[config.mk]
export PLATFORM = ihp-sg13g2
export DESIGN_NAME = sram_bank_flat
export DESIGN_NICKNAME = d
export VERILOG_FILES = /design/src/rtl/sram_pkg.sv /design/src/rtl/sram_bank_if.sv /design/src/rtl/sram_bank_slice.sv /design/src/rtl/sram_bank.sv /design/src/flat_wrapper.sv
export SDC_FILE = /design/constraint.sdc
export NUM_CORES = 1
export LEC_CHECK = 0
export BUFFER_PORTS_ARGS = -buffer_cell sg13g2_buf_2
export CAP_MARGIN = 30
export CORE_ASPECT_RATIO = 0.5
export CORE_UTILIZATION = 35
export CTS_CLUSTER_SIZE = 5
export DETAILED_ROUTE_END_ITERATION = 12
export PLACE_DENSITY = 0.49
export SLEW_MARGIN = 20
export SYNTH_ARGS = -nofsm -noshare
export SYNTH_HDL_FRONTEND = slang
export SYNTH_SLANG_ARGS = --single-unit
[constraint.sdc]
create_clock -name clk -period 1.5 [get_ports clk]
set_input_delay 0.075 -clock clk [delete_from_list [all_inputs] [get_ports clk]]
set_output_delay 0.075 -clock clk [all_outputs]
set_load 0.01 [all_outputs]
[src/rtl/sram_pkg.sv]
// sram_pkg: shared defaults, bank state encoding and address range check for sram_bank
package sram_pkg;
  localparam int ADDR_WIDTH = 4;
  localparam int RAM_DEPTH = 1 << ADDR_WIDTH;
  localparam int NUMS_SRAM = 3;
  localparam int DATA_WIDTH = 8;
  typedef enum logic {ST_IDLE, ST_CLEAR} bank_state_e;
  // An address slice is usable only when every bit above the decoded field is zero.
  function automatic logic addr_ok(input logic [31:0] addr, input int aw);
    return (addr >> aw) == 32'd0;
  endfunction
endpackage

[src/rtl/sram_bank_if.sv]
// sram_bank_if: packed per-bank request/response bus between the memory controller and sram_bank
// master: controller side (drives clear/enables/addresses/write data)
// slave: memory side (drives Data_Read, Rd_Valid, Clear_Busy, Addr_Err)
interface sram_bank_if import sram_pkg::*; #(
  parameter int Addr_Width = ADDR_WIDTH,
  parameter int Ram_Depth = 1 << Addr_Width,
  parameter int Nums_SRAM = NUMS_SRAM,
  parameter int Data_Width = DATA_WIDTH
) ();
  logic [Nums_SRAM-1:0] Mem_Clear;
  logic [Nums_SRAM-1:0] En_Chip_Select;
  logic [Nums_SRAM-1:0] En_Read;
  logic [Nums_SRAM-1:0] En_Write;
  logic [Nums_SRAM*Ram_Depth-1:0] Addr_Read;
  logic [Nums_SRAM*Ram_Depth-1:0] Addr_Write;
  logic [Nums_SRAM*Data_Width-1:0] Data_Write;
  logic [Nums_SRAM*Data_Width-1:0] Data_Read;
  logic [Nums_SRAM-1:0] Rd_Valid;
  logic [Nums_SRAM-1:0] Clear_Busy;
  logic [Nums_SRAM-1:0] Addr_Err;
  modport master (
    output Mem_Clear, En_Chip_Select, En_Read, En_Write, Addr_Read, Addr_Write, Data_Write,
    input Data_Read, Rd_Valid, Clear_Busy, Addr_Err
  );
  modport slave (
    input Mem_Clear, En_Chip_Select, En_Read, En_Write, Addr_Read, Addr_Write, Data_Write,
    output Data_Read, Rd_Valid, Clear_Busy, Addr_Err
  );
endinterface

[src/rtl/sram_bank_slice.sv]
// sram_bank_slice: one SRAM bank with registered read, range check and zero-fill sweep
// ports: clk, rst_n (async active-low), clear/cs/rd/wr requests, addr_rd/addr_wr slices,
// data_wr in; data_rd, rd_valid, clear_busy, addr_err out
// SRAM_FWD_EN: when defined, a same-address read during an accepted write returns the new data
module sram_bank_slice import sram_pkg::*; #(
  parameter int Addr_Width = ADDR_WIDTH,
  parameter int Ram_Depth = 1 << Addr_Width,
  parameter int Data_Width = DATA_WIDTH
) (
  input  logic                  clk,
  input  logic                  rst_n,
  input  logic                  clear,
  input  logic                  cs,
  input  logic                  rd,
  input  logic                  wr,
  input  logic [Ram_Depth-1:0]  addr_rd,
  input  logic [Ram_Depth-1:0]  addr_wr,
  input  logic [Data_Width-1:0] data_wr,
  output logic [Data_Width-1:0] data_rd,
  output logic                  rd_valid,
  output logic                  clear_busy,
  output logic                  addr_err
);
  logic [Data_Width-1:0] mem [Ram_Depth];
  bank_state_e state, state_nxt;
  logic [Addr_Width-1:0] clr_cnt, clr_cnt_nxt, ra, wa;
  logic rd_ok, wr_ok, rd_acc, wr_acc;
  logic [Data_Width-1:0] rd_word;
  assign ra = addr_rd[Addr_Width-1:0];
  assign wa = addr_wr[Addr_Width-1:0];
  assign rd_ok = addr_ok(32'(addr_rd), Addr_Width);
  assign wr_ok = addr_ok(32'(addr_wr), Addr_Width);
  assign clear_busy = state == ST_CLEAR;
  assign rd_acc = cs & rd & ~clear_busy & rd_ok;
  assign wr_acc = cs & wr & ~clear_busy & wr_ok;
`ifdef SRAM_FWD_EN
  assign rd_word = (wr_acc && wa == ra) ? data_wr : mem[ra];
`else
  assign rd_word = mem[ra];
`endif
  // A held clear request on the final sweep word chains straight into a new sweep.
  always_comb begin
    state_nxt = (state == ST_IDLE) ? (clear ? ST_CLEAR : ST_IDLE) : ((&clr_cnt && !clear) ? ST_IDLE : ST_CLEAR);
    clr_cnt_nxt = clear_busy ? clr_cnt + 1'b1 : clr_cnt;
  end
  always_ff @(posedge clk or negedge rst_n) begin
    if (!rst_n) begin
      state <= ST_IDLE;
      clr_cnt <= '0;
      data_rd <= '0;
      rd_valid <= 1'b0;
      addr_err <= 1'b0;
    end else begin
      state <= state_nxt;
      clr_cnt <= clr_cnt_nxt;
      rd_valid <= rd_acc;
      addr_err <= cs & ((rd & ~rd_ok) | (wr & ~wr_ok));
      if (rd_acc) data_rd <= rd_word;
    end
  end
  // The array is deliberately not reset; an aborted sweep leaves untouched words intact.
  always_ff @(posedge clk) begin
    if (clear_busy) mem[clr_cnt] <= '0;
    else if (wr_acc) mem[wa] <= data_wr;
  end
endmodule

[src/rtl/sram_bank.sv]
// sram_bank: Nums_SRAM independent SRAM banks behind a packed per-bank bus
// ports: clk, Mem_reset_n (async active-low), bus (sram_bank_if.slave)
// SRAM_FWD_EN: selects write-first bypass in every bank (read-first when undefined)
module sram_bank import sram_pkg::*; #(
  parameter int Addr_Width = ADDR_WIDTH,
  parameter int Ram_Depth = 1 << Addr_Width,
  parameter int Nums_SRAM = NUMS_SRAM,
  parameter int Data_Width = DATA_WIDTH
) (
  input logic        clk,
  input logic        Mem_reset_n,
  sram_bank_if.slave bus
);
  for (genvar i = 0; i < Nums_SRAM; i++) begin : g_bank
    sram_bank_slice #(
      .Addr_Width(Addr_Width),
      .Ram_Depth(Ram_Depth),
      .Data_Width(Data_Width)
    ) u_slice (
      .clk(clk),
      .rst_n(Mem_reset_n),
      .clear(bus.Mem_Clear[i]),
      .cs(bus.En_Chip_Select[i]),
      .rd(bus.En_Read[i]),
      .wr(bus.En_Write[i]),
      .addr_rd(bus.Addr_Read[Ram_Depth*i +: Ram_Depth]),
      .addr_wr(bus.Addr_Write[Ram_Depth*i +: Ram_Depth]),
      .data_wr(bus.Data_Write[Data_Width*i +: Data_Width]),
      .data_rd(bus.Data_Read[Data_Width*i +: Data_Width]),
      .rd_valid(bus.Rd_Valid[i]),
      .clear_busy(bus.Clear_Busy[i]),
      .addr_err(bus.Addr_Err[i])
    );
  end
endmodule

[src/flat_wrapper.sv]
// flat-port wrapper written by rule: the top's interface ports become plain ports
module sram_bank_flat import sram_pkg::*;
#(
  parameter int Addr_Width = ADDR_WIDTH,
  parameter int Ram_Depth = 1 << Addr_Width,
  parameter int Nums_SRAM = NUMS_SRAM,
  parameter int Data_Width = DATA_WIDTH
)
  (clk, Mem_reset_n, bus_Mem_Clear, bus_En_Chip_Select, bus_En_Read, bus_En_Write, bus_Addr_Read, bus_Addr_Write, bus_Data_Write, bus_Data_Read, bus_Rd_Valid, bus_Clear_Busy, bus_Addr_Err);
  sram_bank_if #(.Addr_Width(Addr_Width), .Ram_Depth(Ram_Depth), .Nums_SRAM(Nums_SRAM), .Data_Width(Data_Width)) bus_i ();
  input logic clk;
  input logic Mem_reset_n;
  input wire logic [$bits(bus_i.Mem_Clear)-1:0] bus_Mem_Clear;
  input wire logic [$bits(bus_i.En_Chip_Select)-1:0] bus_En_Chip_Select;
  input wire logic [$bits(bus_i.En_Read)-1:0] bus_En_Read;
  input wire logic [$bits(bus_i.En_Write)-1:0] bus_En_Write;
  input wire logic [$bits(bus_i.Addr_Read)-1:0] bus_Addr_Read;
  input wire logic [$bits(bus_i.Addr_Write)-1:0] bus_Addr_Write;
  input wire logic [$bits(bus_i.Data_Write)-1:0] bus_Data_Write;
  output wire logic [$bits(bus_i.Data_Read)-1:0] bus_Data_Read;
  output wire logic [$bits(bus_i.Rd_Valid)-1:0] bus_Rd_Valid;
  output wire logic [$bits(bus_i.Clear_Busy)-1:0] bus_Clear_Busy;
  output wire logic [$bits(bus_i.Addr_Err)-1:0] bus_Addr_Err;
  assign bus_i.Mem_Clear = bus_Mem_Clear;
  assign bus_i.En_Chip_Select = bus_En_Chip_Select;
  assign bus_i.En_Read = bus_En_Read;
  assign bus_i.En_Write = bus_En_Write;
  assign bus_i.Addr_Read = bus_Addr_Read;
  assign bus_i.Addr_Write = bus_Addr_Write;
  assign bus_i.Data_Write = bus_Data_Write;
  assign bus_Data_Read = bus_i.Data_Read;
  assign bus_Rd_Valid = bus_i.Rd_Valid;
  assign bus_Clear_Busy = bus_i.Clear_Busy;
  assign bus_Addr_Err = bus_i.Addr_Err;
  sram_bank #(.Addr_Width(Addr_Width), .Ram_Depth(Ram_Depth), .Nums_SRAM(Nums_SRAM), .Data_Width(Data_Width)) u_core (.clk(clk), .Mem_reset_n(Mem_reset_n), .bus(bus_i));
endmodule
[ihp-sg13g2_excerpts/config.mk]
# Some lines of ihp-sg13g2/config.mk
# The design's config.mk overrides what is set with ?=.
export DONT_USE_CELLS += \
sg13g2_lgcp_1 \
sg13g2_sighold \
sg13g2_slgcp_1 \
sg13g2_dfrbp_2
export MIN_ROUTING_LAYER    ?= Metal2
export MAX_ROUTING_LAYER    ?= Metal5
[ihp-sg13g2_excerpts/tech.lef]
# Some lines of ihp-sg13g2/lef/sg13g2_tech.lef
LAYER Metal2
  TYPE ROUTING ;
  DIRECTION VERTICAL ;
  PITCH 0.48 ;
  WIDTH 0.20 ;
END Metal2
LAYER Metal3
  TYPE ROUTING ;
  DIRECTION HORIZONTAL ;
  PITCH 0.42 ;
  WIDTH 0.20 ;
END Metal3
LAYER Metal4
  TYPE ROUTING ;
  DIRECTION VERTICAL ;
  PITCH 0.48 ;
  WIDTH 0.20 ;
END Metal4
LAYER Metal5
  TYPE ROUTING ;
  DIRECTION HORIZONTAL ;
  PITCH 0.42 ;
  WIDTH 0.20 ;
END Metal5
# Some lines of ihp-sg13g2/lef/sg13g2_stdcell.lef
SITE CoreSite
  CLASS CORE ;
  SIZE 0.48 BY 3.78 ;
END CoreSite
[ihp-sg13g2_excerpts/setRC.tcl]
# Some lines of ihp-sg13g2/setRC.tcl
# kohm/um and pF/um, for estimates until the routed wires are extracted.
set_layer_rc -layer Metal2 -resistance 2.53519E-03 -capacitance 1.69121E-04
set_layer_rc -layer Metal3 -resistance 1.54329E-03 -capacitance 1.82832E-04
set_layer_rc -layer Metal4 -resistance 6.31424E-04 -capacitance 1.66454E-04
set_layer_rc -layer Metal5 -resistance 6.84051E-04 -capacitance 8.57431E-05
set_wire_rc -signal -resistance 2.07259E-03 -capacitance 1.73072E-04
set_wire_rc -clock -resistance 2.48603E-03 -capacitance 1.44812E-04
[ihp-sg13g2_excerpts/cells.lib]
/* Parts of the Liberty data used for synthesis and timing (excerpt, values as in the source). It
   holds, for a selection of cell families, the type with the most instances after synthesis of the
   first run. Some cells of the worst setup path after layout of the first run are included. Delay
   tables are given for some arcs of that path. Other cells, attributes and tables are omitted. */
/* ihp-sg13g2/lib/sg13g2_stdcell_typ_1p20V_25C.lib */
library (sg13g2_stdcell_typ_1p20V_25C) {
  delay_model : table_lookup;
  capacitive_load_unit (1,pf);
  leakage_power_unit : "1pW";
  time_unit : "1ns";
  voltage_unit : "1V";
  nom_temperature : 25;
  nom_voltage : 1.2;
  operating_conditions (sg13g2_stdcell_typ_1p20V_25C) {
    process : 1;
    temperature : 25;
    voltage : 1.2;
  }
  lu_table_template (TIMING_DELAY_7x7ds1) {
    variable_1 : input_net_transition;
    variable_2 : total_output_net_capacitance;
  }
  cell (sg13g2_buf_1) {
    area : 7.2576;
    pin (X) {
      direction : "output";
      function : "A";
      timing () {
        related_pin : "A";
        timing_sense : positive_unate;
        timing_type : combinational;
        cell_fall (TIMING_DELAY_7x7ds1) {
          index_1 ("0.0186, 0.0966, 0.174, 0.3294, 0.6408, 1.263, 2.5074");
          index_2 ("0.001, 0.0234, 0.039, 0.0648, 0.108, 0.18, 0.3");
          values ( \
            "0.0526983, 0.107891, 0.142774, 0.200168, 0.296146, 0.455843, 0.722237", \
            "0.0854813, 0.142136, 0.177085, 0.234525, 0.330515, 0.491617, 0.756459", \
            "0.105421, 0.163464, 0.198522, 0.256115, 0.352066, 0.511884, 0.778005", \
            "0.132725, 0.194589, 0.229552, 0.287209, 0.383192, 0.54323, 0.809102", \
            "0.16867, 0.237272, 0.27227, 0.32979, 0.425438, 0.585066, 0.851331", \
            "0.212305, 0.292907, 0.329177, 0.387075, 0.482603, 0.641712, 0.908017", \
            "0.262584, 0.362418, 0.402889, 0.463657, 0.559591, 0.719389, 0.985341" \
          );
        }
      }
    }
    pin (A) {
      direction : "input";
      capacitance : 0.00226339;
    }
  }
  cell (sg13g2_buf_8) {
    area : 23.5872;
    cell_leakage_power : 692.69;
    pin (X) {
      direction : "output";
      function : "A";
    }
    pin (A) {
      direction : "input";
      capacitance : 0.00856578;
    }
  }
  cell (sg13g2_dfrbpq_1) {
    area : 48.9888;
    cell_leakage_power : 510.516;
    pin (Q) {
      direction : "output";
      function : "IQ";
    }
    pin (CLK) {
      direction : "input";
      capacitance : 0.00276968;
    }
    pin (D) {
      direction : "input";
      capacitance : 0.00141962;
    }
    pin (RESET_B) {
      direction : "input";
      capacitance : 0.00508666;
    }
    ff (IQ,IQN) {
      clear : "RESET_B'";
      clocked_on : "CLK";
      next_state : "D";
    }
  }
  cell (sg13g2_mux2_1) {
    area : 18.144;
    cell_leakage_power : 246.339;
    pin (X) {
      direction : "output";
      function : "(!S*A0)+(S*A1)";
    }
    pin (A0) {
      direction : "input";
      capacitance : 0.00278055;
    }
    pin (A1) {
      direction : "input";
      capacitance : 0.00288461;
    }
    pin (S) {
      direction : "input";
      capacitance : 0.00505031;
    }
  }
  cell (sg13g2_o21ai_1) {
    area : 9.072;
    pin (Y) {
      direction : "output";
      function : "!((A1+A2)*B1)";
      timing () {
        related_pin : "A1";
        timing_sense : negative_unate;
        timing_type : combinational;
        cell_rise (TIMING_DELAY_7x7ds1) {
          index_1 ("0.0186, 0.0966, 0.174, 0.3294, 0.6408, 1.263, 2.5074");
          index_2 ("0.001, 0.0234, 0.039, 0.0648, 0.108, 0.18, 0.3");
          values ( \
            "0.0668415, 0.223627, 0.330984, 0.508018, 0.804765, 1.29807, 2.12143", \
            "0.0953483, 0.256032, 0.363672, 0.540956, 0.837477, 1.33134, 2.15476", \
            "0.113884, 0.283765, 0.391799, 0.569293, 0.86581, 1.36012, 2.18272", \
            "0.14018, 0.334521, 0.447091, 0.626565, 0.923634, 1.41808, 2.24234", \
            "0.177062, 0.419033, 0.545726, 0.737104, 1.04045, 1.5361, 2.35958", \
            "0.230108, 0.545586, 0.69841, 0.92049, 1.25197, 1.76604, 2.59242", \
            "0.311662, 0.729801, 0.929623, 1.20332, 1.59581, 2.17108, 3.04503" \
          );
        }
      }
    }
    pin (A1) {
      direction : "input";
      capacitance : 0.00337155;
    }
    pin (A2) {
      direction : "input";
      capacitance : 0.0033406;
    }
    pin (B1) {
      direction : "input";
      capacitance : 0.00320963;
    }
  }
  cell (sg13g2_or4_1) {
    area : 14.5152;
    pin (X) {
      direction : "output";
      function : "(A+B+C+D)";
      timing () {
        related_pin : "D";
        timing_sense : positive_unate;
        timing_type : combinational;
        cell_fall (TIMING_DELAY_7x7ds1) {
          index_1 ("0.0186, 0.0966, 0.174, 0.3294, 0.6408, 1.263, 2.5074");
          index_2 ("0.001, 0.0234, 0.039, 0.0648, 0.108, 0.18, 0.3");
          values ( \
            "0.140717, 0.227439, 0.269335, 0.331066, 0.429531, 0.590212, 0.856676", \
            "0.166576, 0.253652, 0.295168, 0.357419, 0.455544, 0.61642, 0.883114", \
            "0.190548, 0.278023, 0.319844, 0.382225, 0.48088, 0.641735, 0.908405", \
            "0.228767, 0.317814, 0.359922, 0.422907, 0.522306, 0.683671, 0.950641", \
            "0.28448, 0.377771, 0.420189, 0.482628, 0.582711, 0.744735, 1.0125", \
            "0.356484, 0.462667, 0.506908, 0.571073, 0.669032, 0.830473, 1.09893", \
            "0.458188, 0.582065, 0.629707, 0.696459, 0.79715, 0.960207, 1.22607" \
          );
        }
      }
    }
    pin (A) {
      direction : "input";
      capacitance : 0.00258785;
    }
    pin (B) {
      direction : "input";
      capacitance : 0.00249715;
    }
    pin (C) {
      direction : "input";
      capacitance : 0.00246439;
    }
    pin (D) {
      direction : "input";
      capacitance : 0.00238229;
    }
  }
}
**Word-level counts from Yosys, hierarchy flattened**

Memories as Yosys holds them, arrays and structs flattened. A register that Yosys moved wholly into a read port is not among the register bits.
Index checks and enable logic that the tools add are counted.
Widths: inputs -> output; s select.

- Add/subtract/negate cells: 3
- Shifts and indexed selects: 0
- Reduce and logical (&&, ||, !) cells: 21
- Magnitude comparators: 0
- Eq/ne operators: 0
- Divide/modulo/power cells: 0
- Mux-type cells: 33
- Multiply operators: 0
- Bitwise gates (word level): 39

Operators with widths:

| kind | count |
|---|---|
| $logic_not 32->1 | 6 |
| $and 1x1->1 | 27 |
| $mux 1 | 27 |
| $mux 8 | 3 |
| $reduce_or 8->1 | 3 |
| $add 4x1->4 const B | 3 |
| $mux 4 | 3 |
| $reduce_and 4->1 | 3 |
| $not 1->1 | 9 |
| $logic_not 1->1 | 6 |
| $logic_and 1x1->1 | 3 |
| $or 1x1->1 | 3 |

- Bits of input ports: 134
- Flip-flop bits (word level): 21
- Memories: 3
- Bits in writable memories: 384
- Output and inout bits: 33
- Logic and storage cells: 111
- Latch bits: 0
- Memory bits (read-only): 0

Memories:

| memory | words | width | read ports | clocked after Yosys merged registers in | write ports | line | source |
|---|---|---|---|---|---|---|---|
| u_core.g_bank[0].u_slice.mem | 16 | 8 | 1 | 1 | 1 | sram_bank_slice.sv:24 | `logic [Data_Width-1:0] mem [Ram_Depth];` |
| u_core.g_bank[1].u_slice.mem | 16 | 8 | 1 | 1 | 1 | sram_bank_slice.sv:24 |  |
| u_core.g_bank[2].u_slice.mem | 16 | 8 | 1 | 1 | 1 | sram_bank_slice.sv:24 |  |

**Logic depth before layout (Yosys ltp)**

Gate-level depths: netlist of the first run.

- Depth in word-level cells: 8
- Gate-level depth with buffers: 8
- Mapped depth without buffers: 4

**By module**

Synthesis of the first run repeated with hierarchy kept, for this count alone.

- Cells, all modules: 1431
- Area, all modules: 37421.4 µm²

Modules (own cells, without submodules):

| module | cells each | seq. area each (µm²) | area each (µm²) | instances |
|---|---|---|---|---|
| sram_bank_slice | 477 | 7005.4 | 12473.8 | 3 |

**Worst setup path after synthesis of the first run**

OpenSTA, ideal clock, no wires.

- Kind: register to register
- Start: reg u_core.g_bank[1].u_slice.state
- End: mem u_core.g_bank[1].u_slice.mem[15][7] in the netlist's numbering
- Data arrival time: 1080 ps
- Required time: 1378 ps
- Library setup time: 122 ps
- Period minus slack after synthesis: 1202 ps
- Slack: 298 ps
- Buffers on the path: 4
- Cell stages (with the launch flop): 9
- Cell sequence: dfrbpq_1 > buf_2 > nand3b_1 > or4_1 > buf_8 > buf_16 > o21ai_1 > buf_8 > mux2_1

- Cells in the longest elaborated chain, start to end: 8
- Elaborated cells on any way between the ends: 12
- Those cells by class: mux: 8; bitwise: 3; reduce/logical: 1

RTL lines:

| item | line | source |
|---|---|---|
| start, declared | sram_bank_slice.sv:25 | `bank_state_e state, state_nxt;` |
| start signal, assigned | sram_bank_slice.sv:54 | `state <= state_nxt;` |
| $not 1->1 | sram_bank_slice.sv:35 | `assign wr_acc = cs & wr & ~clear_busy & wr_ok;` |
| $and 1x1->1 (2 in a row) | sram_bank_slice.sv:35 |  |
| $mux 1 | sram_bank_slice.sv:64 | `else if (wr_acc) mem[wa] <= data_wr;` |
| $mux 1 | sram_bank_slice.sv:63 | `if (clear_busy) mem[clr_cnt] <= '0;` |
| $mux 1 (not written as such) | sram_bank_slice.sv:64 |  |
| $reduce_or 8->1 (no line) | n/a |  |
| $mux 8 (no line) (tied with other cells) | n/a |  |
| end, declared | sram_bank_slice.sv:24 |  |

Parallel ways exist; a longest one is shown, timed or not.

**Final worst setup path of the first run**

- Start: reg u_core.g_bank[0].u_slice.state
- End: mem u_core.g_bank[0].u_slice.mem[4][1] in the netlist's numbering

- Cells in the longest elaborated chain, start to end: 8
- Elaborated cells on any way between the ends: 12
- Those cells by class: mux: 8; bitwise: 3; reduce/logical: 1

RTL lines:

| item | line |
|---|---|
| start, declared | sram_bank_slice.sv:25 |
| start signal, assigned | sram_bank_slice.sv:54 |
| $not 1->1 | sram_bank_slice.sv:35 |
| $and 1x1->1 (2 in a row) | sram_bank_slice.sv:35 |
| $mux 1 | sram_bank_slice.sv:64 |
| $mux 1 | sram_bank_slice.sv:63 |
| $mux 1 (not written as such) | sram_bank_slice.sv:64 |
| $reduce_or 8->1 (no line) | n/a |
| $mux 8 (no line) (tied with other cells) | n/a |
| end, declared | sram_bank_slice.sv:24 |

Parallel ways exist; a longest one is shown, timed or not.

**Cells and area after synthesis of the first run, for the excerpt's cell types**

Cells by type:

| cell type | count | total area (µm²) |
|---|---|---|
| mux2_1 | 456 | 8273.7 |
| dfrbpq_1 | 429 | 21016.2 |
| buf_8 | 66 | 1556.8 |
| o21ai_1 | 48 | 435.5 |
| buf_1 | 37 | 268.5 |
| or4_1 | 12 | 174.2 |
| types not in the excerpt (22) | 408 | 7083.3 |
| total | 1456 | 38808.1 |

**Worst setup path after layout of the first run, arc by arc**

Loads are pin plus wire capacitance. Wire resistance can move a delay away from a plain table lookup.

- Kind: register to register
- Clock arrival at the launching flip-flop: 0.3246 ns

Arcs:

| cell type | pins | edge in and out | wire delay to the input (ns) | input slew (ns) | load capacitance (pF) | cell delay (ns) | arrival at the output (ns) |
|---|---|---|---|---|---|---|---|
| dfrbpq_1 | CLK->Q | rise->fall | 0.0000 | 0.0213 | 0.0185 | 0.1983 | 0.5229 |
| nand3b_1 | A_N->Y | fall->fall | 0.0001 | 0.0645 | 0.0096 | 0.1473 | 0.6703 |
| or4_1 | D->X | fall->fall | 0.0001 | 0.1018 | 0.0132 | 0.2154 | 0.8858 |
| buf_1 | A->X | fall->fall | 0.0002 | 0.0742 | 0.0204 | 0.1248 | 1.0108 |
| o21ai_1 | A1->Y | fall->rise | 0.0000 | 0.0720 | 0.0147 | 0.1838 | 1.1947 |
| buf_2 | A->X | rise->rise | 0.0003 | 0.1764 | 0.0403 | 0.1798 | 1.3748 |
| mux2_1 | S->X | rise->fall | 0.0012 | 0.0935 | 0.0048 | 0.1818 | 1.5578 |

- Data arrival time: 1.5578 ns
- Required time: 1.7070 ns
- Slack: 0.1491 ns

==> results of run 1 <==
[final timing paths]
check | startpoint | end | slack [ns]
max | u_core.g_bank[0].u_slice.clear_busy$_DFF_PN0_ | u_core.g_bank[0].u_slice.mem[4][1]$_DFFE_PP_ | 0.15
min in group asynchronous | Mem_reset_n | u_core.g_bank[0].u_slice.data_rd[2]$_DFFE_PN0P_ | 0.15
min reg2reg | u_core.g_bank[2].u_slice.data_rd[1]$_DFFE_PN0P_ | u_core.g_bank[2].u_slice.data_rd[1]$_DFFE_PN0P_ | 0.31
max reg2reg | u_core.g_bank[0].u_slice.clear_busy$_DFF_PN0_ | u_core.g_bank[0].u_slice.mem[4][1]$_DFFE_PP_ | 0.15
min | bus_Data_Write[4] | u_core.g_bank[0].u_slice.mem[12][4]$_DFFE_PP_ | 0.07
max in group asynchronous | Mem_reset_n | u_core.g_bank[2].u_slice.data_rd[1]$_DFFE_PN0P_ | 1.00
[logic make-up after synthesis]
kind of cell / Yosys count / share of synthesized area [%]
XOR/XNOR: 12 / 0.449
flip-flops: 429 / 54.2
multiplexers: 560 / 31.5
other: 1 / 0.0187
buffers and inverters: 189 / 7.46
AO/OA/AOI/OAI: 54 / 1.30
AND/OR/NAND/NOR: 211 / 5.09
[final cells by class]
cell class,count,area share (%)
flip-flops and latches,429,43.9
multi-input cells,837,31.1
clock buffers,113,10.7
repair buffers,351,8.42
tie cells,384,5.82
inverters,3,0.0341
clock inverters,1,0.0114
diodes,1,0.0114
[flip-flops by register name, indices dropped and copies added (netlist names)]
register,cells
u_core.g_bank.u_slice.rd_valid,3
u_core.g_bank.u_slice.addr_err,3
u_core.g_bank.u_slice.clr_cnt,12
u_core.g_bank.u_slice.data_rd,24
u_core.g_bank.u_slice.clear_busy,3
u_core.g_bank.u_slice.mem,384
[stage by stage]
step / power (mW) / hold slack [ns] / area [sq um] / setup WS (ns)
floorplan: 19.4 / 0.165 / 41600 / 0.298
global placement: 20.1 / 0.239 / 42500 / 0.0657
detailed placement: 20.1 / 0.241 / 42500 / 0.0428
CTS: 35.5 / 0.00476 / 47900 / 0.0946
global route: 36.3 / 0.0252 / 47900 / 0.0194
finish: 35.2 / 0.0697 / 47900 / 0.149
[critical path, stage by stage, from the launching register on]
cell	delay, ns
dfrbpq_1	0.20
nand3b_1	0.15
or4_1	0.22
buf_1	0.12
o21ai_1	0.18
buf_2	0.18
mux2_1	0.18
[metal layers]
metal	part of all wire (%)	GRT usage [%]	vias up
Metal5	0.0097	0	-
Metal4	0.70	0	2
Metal1	-	-	6679
Metal2	56	17.1	5523
Metal3	43	11.0	82
[what timing repair did]
item,4_1_cts,5_1_grt
hold buffers,13,0
hold endpoints to repair,9,0
setup buffers,0,0
resized for setup,0,1
endpoints found under the setup margin,0,3
[layout by cell type, fill, tap and decap left out, drive strengths merged]
cell type / n
and3: 3
a21o: 3
nand2: 45
or2: 1
dlygate4sd3: 13
a22oi: 3
xnor2: 9
dfrbpq: 429
tiehi: 384
nor2: 12
xor2: 3
or3: 3
nor2b: 24
nor4: 12
nand2b: 2
or4: 12
nand3b: 7
mux2: 456
and2: 26
o21ai: 48
antennanp: 1
nand4: 16
inv: 4
mux4: 104
buf: 451
nand3: 48
[report_power, final]
part           total, mW  internal [mW]  switching, mW
clock               15.2           10.9           4.34
combinational       4.06           2.20           1.86
sequential          15.9           15.8          0.160
total               35.2           28.9           6.36
==> results.cfg, run 1 <==
[cts]
numCtsBuffers = 103
clk_pin_slew_worst_paths_ns = 0.02
clock_sinks = 429
cts_tree = built
cts_max_level = 4
clk_latency_ns = 0.33
cts_buffer_depth = 3
cts_root_buf = buf_16

[setup_path]
cp_data_required_time_ns = 1.71
critPathKind = register to register
r2r_cells = 6
cp-start-kind = register
worstPathArrival_ns = 1.56
end_kind = register
cp_max_fo = 5

[cells_and_area]
multiInputGateArea_sq_mm = 0.0149
fin_nets = 2243
area_growth_pct = 23.4
fill_cells = 6127
instances_no_fill = 2119
layout.area.seq_sq_mm = 0.0210
final_layout_size_suffix_gt1_share_pct = 18.4
finish.utilization_pct = 44.1

[synth]
synthFlopType = dfrbpq_1
avgSynthCellArea_sq_um = 26.7
postSynthCellCount = 1456
ys_ff_latch = 429
synth_top_area_share_pct = 54.2
ys_seq_area_share_pct = 54.2
synth.distinct_cells = 28
synth_area_leaders = dfrbpq_1, mux2_1, mux4_1
yosys.area.top_type = dfrbpq_1
syn_area_sq_mm = 0.0388
synth.most_common_cell = mux2_1
synth_warnings = 1
netlist_top_cells_count = mux2_1, dfrbpq_1, mux4_1

[timing]
slew_headroom_pct = 87.3
fin_crit_sh_pct = 90.1
tns_ns = 0
finalSetupViolations = 0
rsz0062_at_grt = false
drv_fanout = 2
fmax_mhz = 740
period_minus_slack_ns = 1.35
hold_violations = 0
maxSlewViolCount = 0
worst_pin_slew_ns = 0.320
finClkSkew_ns = 0.0107

[global_route]
grt_pass1_wl_mm = 108
grt_pass1_vias = 13851
grt.overflow.total = 0
grt_usage_pct = 6.89
antenna_found_initial = 0
grt_max_degree = 17

[drt]
drc = 0
ant_nets = 0
firstDrtPassIters = 4
num_vias = 12286
drt-metal2-wl_mm = 40.5
via_per_inst = 5.80
dr_wl_metal3_mm = 31.5
first_iter_violations = 540
finalWirelength_mm = 72.5
dr_wl_metal4_um = 507
post_drt_wl_per_cell_um = 34.2

[power_and_ir_drop]
power_density_mw_per_mm2 = 736
peakVddDrop_mv = 8.59
leakage_nw = 4150

[flow_run]
maxCapViolCount = 0

[floorplanning]
core_sq_mm = 0.108
die_area_sq_mm = 0.137
tapCellCount = 0
die_h_um = 270
die_x_um = 506
num_rows = 61
start_util_pct = 35.8
ios = 167

[placed_design]
dp.final_hpwl_mm = 52.1
portBuffers = 166
gp_congestion = 0.447
dpl.cell_count = 1991

[outcome]
violations = max-fanout violations
outcome = complete, but fails checks

[min_path]
min_path_type = input pin to register
holdPathStages = 3
Note: power is estimated with default switching activity, not from simulation.
==> run 2, diff against run 1 <==
- CORE_UTILIZATION: 35 -> 32
- PLACE_DENSITY: 0.49 -> 0.46
==> results.cfg, run 2 (synthesis gave the netlist of run 1 again) <==
[drt]
via_per_inst = 5.78
first_iter_violations = 428
post_drt_wl_per_cell_um = 34.6
num_vias = 12259
firstDrtPassIters = 4
finalWirelength_mm = 73.5
drc = 0
ant_nets = 0

[timing]
fmax_mhz = 732
whs_ns = 0.0459
finClkSkew_ns = 0.0150
period_minus_slack_ns = 1.37
slew_headroom_pct = 86.2
maxSlewViolCount = 0
finalSetupViolations = 0
worst_pin_slew_ns = 0.346
hold_violations = 0
setup_ws_ns = 0.134
fin_crit_sh_pct = 91.0
tns_ns = 0
drv_fanout = 1
rsz0062_at_grt = false

[cells_and_area]
largest_reg_flops = 384
finalInstanceArea_sq_mm = 0.0480
final_layout_size_suffix_gt1_share_pct = 18.2
most-common-layout-cells = mux2_1, dfrbpq_1, tiehi, buf_2, buf_16
top_regs = u_core.g_bank.u_slice.mem (384), u_core.g_bank.u_slice.data_rd (24), u_core.g_bank.u_slice.clr_cnt (12)
final_common_cell = mux2_1
top_register = u_core.g_bank.u_slice.mem
area_growth_pct = 23.6
finish.utilization_pct = 40.3
n_antenna_cell = 0
fin_nets = 2247

[cts]
numCtsBuffers = 103
cts_root_buf = buf_16
clock_sinks = 429
cts_tree = built
clk_latency_ns = 0.34
cts_max_level = 4
clk_pin_slew_worst_paths_ns = 0.02
cts_buffer_depth = 3
post-cts-setup-buffers = 0

[outcome]
outcome = complete, but fails checks
violations = max-fanout violations

[floorplanning]
die_x_um = 527
start_util_pct = 32.6
die_area_sq_mm = 0.148
core_sq_mm = 0.119
num_rows = 64
die_h_um = 281
tapCellCount = 0
ios = 167

[setup_path]
cp-start-kind = register
worstPathArrival_ns = 1.58
r2r_cells = 6
r2r_slack_ns = 0.13
cp_data_required_time_ns = 1.71
critPathKind = register to register
cp_max_fo = 8
end_kind = register

[flow_run]
maxCapViolCount = 0

[global_route]
grt_usage_pct = 6.42
antenna_found_initial = 0
grt_max_degree = 17
grt_pass1_wl_mm = 109
grt.overflow.total = 0
grt_pass1_vias = 13922

[power_and_ir_drop]
leakage_nw = 4810
power_density_mw_per_mm2 = 737
peakVddDrop_mv = 9.59

[placed_design]
portBuffers = 166
placed_cell_area_sq_mm = 0.0425
gp_congestion = 0.443
pre_cts_ws_ns = -0.00336
dp.final_hpwl_mm = 53.3

[min_path]
min_path_type = input pin to async pin
[run 2: where the power goes]
group          total [mW]  internal [mW]  switching [mW]
Sequential           15.9           15.8           0.164
Combinational        4.17           2.33            1.85
Clock                15.3           10.9            4.36
[run 2: stage by stage]
step,cells,power [mW]
finish,2122,35.4
global route,2122,36.5
CTS,2122,35.7
detailed placement,1987,20.2
global placement,1987,20.3
floorplan,1839,19.4
[run 2: critical path, stage by stage (launching register included)]
cell,delay (ns)
dfrbpq_1,0.17
buf_1,0.12
nor2b_1,0.33
nand4_1,0.19
o21ai_1,0.07
buf_2,0.17
mux2_1,0.19
[run 2: cell type report]
type / instances / area [sq um]
clock buffer: 113 / 5130
clock inverter: 1 / 5.44
fill: 6971 / 71100
inverter: 3 / 16.3
multi-input combinational: 837 / 14900
sequential: 429 / 21000
tie: 384 / 2790
timing repair buffer: 355 / 4130
[run 2: path summary, 6_finish.rpt]
check                                                                start                                         endpoint
min                                                            Mem_reset_n  u_core.g_bank[0].u_slice.data_rd[5]$_DFFE_PN0P_
max in group asynchronous                                      Mem_reset_n  u_core.g_bank[1].u_slice.data_rd[3]$_DFFE_PN0P_
max reg2reg                  u_core.g_bank[2].u_slice.clear_busy$_DFF_PN0_    u_core.g_bank[2].u_slice.mem[13][5]$_DFFE_PP_
min reg2reg                u_core.g_bank[2].u_slice.data_rd[7]$_DFFE_PN0P_  u_core.g_bank[2].u_slice.data_rd[7]$_DFFE_PN0P_
max                          u_core.g_bank[2].u_slice.clear_busy$_DFF_PN0_    u_core.g_bank[2].u_slice.mem[13][5]$_DFFE_PP_
min in group clk                                        bus_Data_Write[14]     u_core.g_bank[1].u_slice.mem[8][6]$_DFFE_PP_
[run 2: what timing repair did]
| action | in CTS | in global routing |
|---|---|---|
| resized for setup | 0 | 0 |
| hold buffers | 21 | 0 |
| hold endpoints to repair | 18 | 0 |
[run 2: routing by layer]
layer   vias up  track usage (%)  wire, um
Metal3       74             10.7     32800
Metal2     5493             15.4     40100
Metal5        -                0         0
Metal4        0           0.0112       610
Metal1     6692                -         -
==> run 3, diff against run 2 <==
==> constraint.sdc (replaced) <==
create_clock -name clk -period 1.5 [get_ports clk]
set_input_delay 0.3 -clock clk [delete_from_list [all_inputs] [get_ports clk]]
set_output_delay 0.3 -clock clk [all_outputs]
set_load 0.01 [all_outputs]
==> results.cfg, run 3 (synthesis gave the netlist of run 1 again) <==
[cts]
cts_max_level = 4
clk_latency_ns = 0.34
cts_buffer_depth = 3
clock_sinks = 429
cts_root_buf = buf_16
cts_tree = built
clk_pin_slew_worst_paths_ns = 0.02
cts-hold-fix-buffers = 0
numCtsBuffers = 103

[setup_path]
slowest_delay_ns = 0.25
crit_slowest_cell = or4_1
critPathKind = register to register
cp_max_fo = 8
cp-start-kind = register
worstPathArrival_ns = 1.54
cp_cell_sequence = nand3b_1 > or4_1 > buf_4 > o21ai_1 > buf_8 > mux2_1
cp_num_buf_inv = 2
path_delay_family = simple AND/OR/NAND/NOR gates
cp_data_required_time_ns = 1.71
end_kind = register

[drt]
first_iter_violations = 431
ant_nets = 0
drc = 0
via_per_inst = 5.78
post_drt_wl_per_cell_um = 34.6
finalWirelength_mm = 73.8
num_vias = 12338
firstDrtPassIters = 4

[global_route]
grt_usage_pct = 6.44
grt_max_degree = 17
antenna_found_initial = 0
grt_pass1_vias = 13867
grt_pass1_wl_mm = 109
grt.overflow.total = 0

[cells_and_area]
most-common-layout-cells = mux2_1, dfrbpq_1, tiehi, buf_2, buf_16
finish.utilization_pct = 40.9
largest_reg_flops = 384
finalInstanceArea_sq_mm = 0.0487
instances_no_fill = 2134
n_antenna_cell = 0
top_regs = u_core.g_bank.u_slice.mem (384), u_core.g_bank.u_slice.data_rd (24), u_core.g_bank.u_slice.clr_cnt (12)
fin_nets = 2259
final_common_cell = mux2_1
final_layout_size_suffix_gt1_share_pct = 20.3
area_growth_pct = 25.5
top_register = u_core.g_bank.u_slice.mem

[floorplanning]
die_h_um = 281
num_rows = 64
core_sq_mm = 0.119
ios = 167
start_util_pct = 32.6
die_area_sq_mm = 0.148
tapCellCount = 0
die_x_um = 527

[placed_design]
dp.final_hpwl_mm = 54.2
portBuffers = 166
gp_congestion = 0.441
placed_cell_area_sq_mm = 0.0436
dpl.cell_count = 2020

[timing]
finalSetupViolations = 0
rsz0062_at_grt = false
finClkSkew_ns = 0.0148
worst_pin_slew_ns = 0.359
maxSlewViolCount = 0
fmax_mhz = 749
slew_headroom_pct = 85.7
drv_fanout = 1
hold_violations = 0
fin_crit_sh_pct = 89.0
period_minus_slack_ns = 1.33

[power_and_ir_drop]
peakVddDrop_mv = 10.1
power_density_mw_per_mm2 = 730
leakage_nw = 4790
power_mw = 35.6

[outcome]
violations = max-fanout violations
outcome = complete, but fails checks

[min_path]
min_path_type = input pin to register

[flow_run]
maxCapViolCount = 0
==> run 3: final timing paths <==
| path | slack [ns] | startpoint | to | cells after the start |
|---|---|---|---|---|
| min in group asynchronous | 0.20 | Mem_reset_n | u_core.g_bank[1].u_slice.clr_cnt[1]$_DFFE_PN0P_ | 1 |
| setup reg to reg | 0.17 | u_core.g_bank[1].u_slice.clear_busy$_DFF_PN0_ | u_core.g_bank[1].u_slice.mem[1][0]$_DFFE_PP_ | 6 |
| setup / recovery | 0.17 | u_core.g_bank[1].u_slice.clear_busy$_DFF_PN0_ | u_core.g_bank[1].u_slice.mem[1][0]$_DFFE_PP_ | 6 |
| hold reg to reg | 0.31 | u_core.g_bank[2].u_slice.data_rd[1]$_DFFE_PN0P_ | u_core.g_bank[2].u_slice.data_rd[1]$_DFFE_PN0P_ | 1 |
| max in group asynchronous | 0.88 | Mem_reset_n | u_core.g_bank[2].u_slice.data_rd[1]$_DFFE_PN0P_ | 2 |
| hold / removal | 0.13 | bus_Mem_Clear[2] | u_core.g_bank[2].u_slice.clear_busy$_DFF_PN0_ | 2 |
==> run 3: repair_timing <==
item / CTS / global route
setup buffers: 0 / 0
gates resized for setup: 0 / 1
setup endpoints to repair: 0 / 45
==> run 3: per-layer routing <==
layer   routed length, um  vias to the layer above  track usage, %
Metal5                  0                        -               0
Metal4                535                        0               0
Metal3              33200                       49            10.8
Metal2              40100                     5581            15.4
Metal1                  -                     6708               -
==> run 3: cell type report <==
type,count,area [sq um]
clock inverters,1,5.44
clock buffers,113,5130
fillers,6901,70300
repair buffers,367,4850
inverters,3,16.3
flip-flops and latches,429,21000
tie cells,384,2790
multi-input cells,837,14900
==> run 3: through the flow <==
stage	setup TNS, ns	hold WS [ns]	worst slack [ns]
final	0	0.126	0.165
after global placement	-30.63	0.306	-0.178
after CTS	0	0.0481	0.0196
after detailed placement	-30.27	0.308	-0.167
after global routing	0	0.0380	0.0302
after floorplan	0	0.298	0.0824
==> run 3: where the power goes <==
group          switching [mW]  internal (mW)
Combinational            1.86           2.44
Clock                    4.41           10.9
Sequential              0.181           15.8
Total                    6.45           29.1
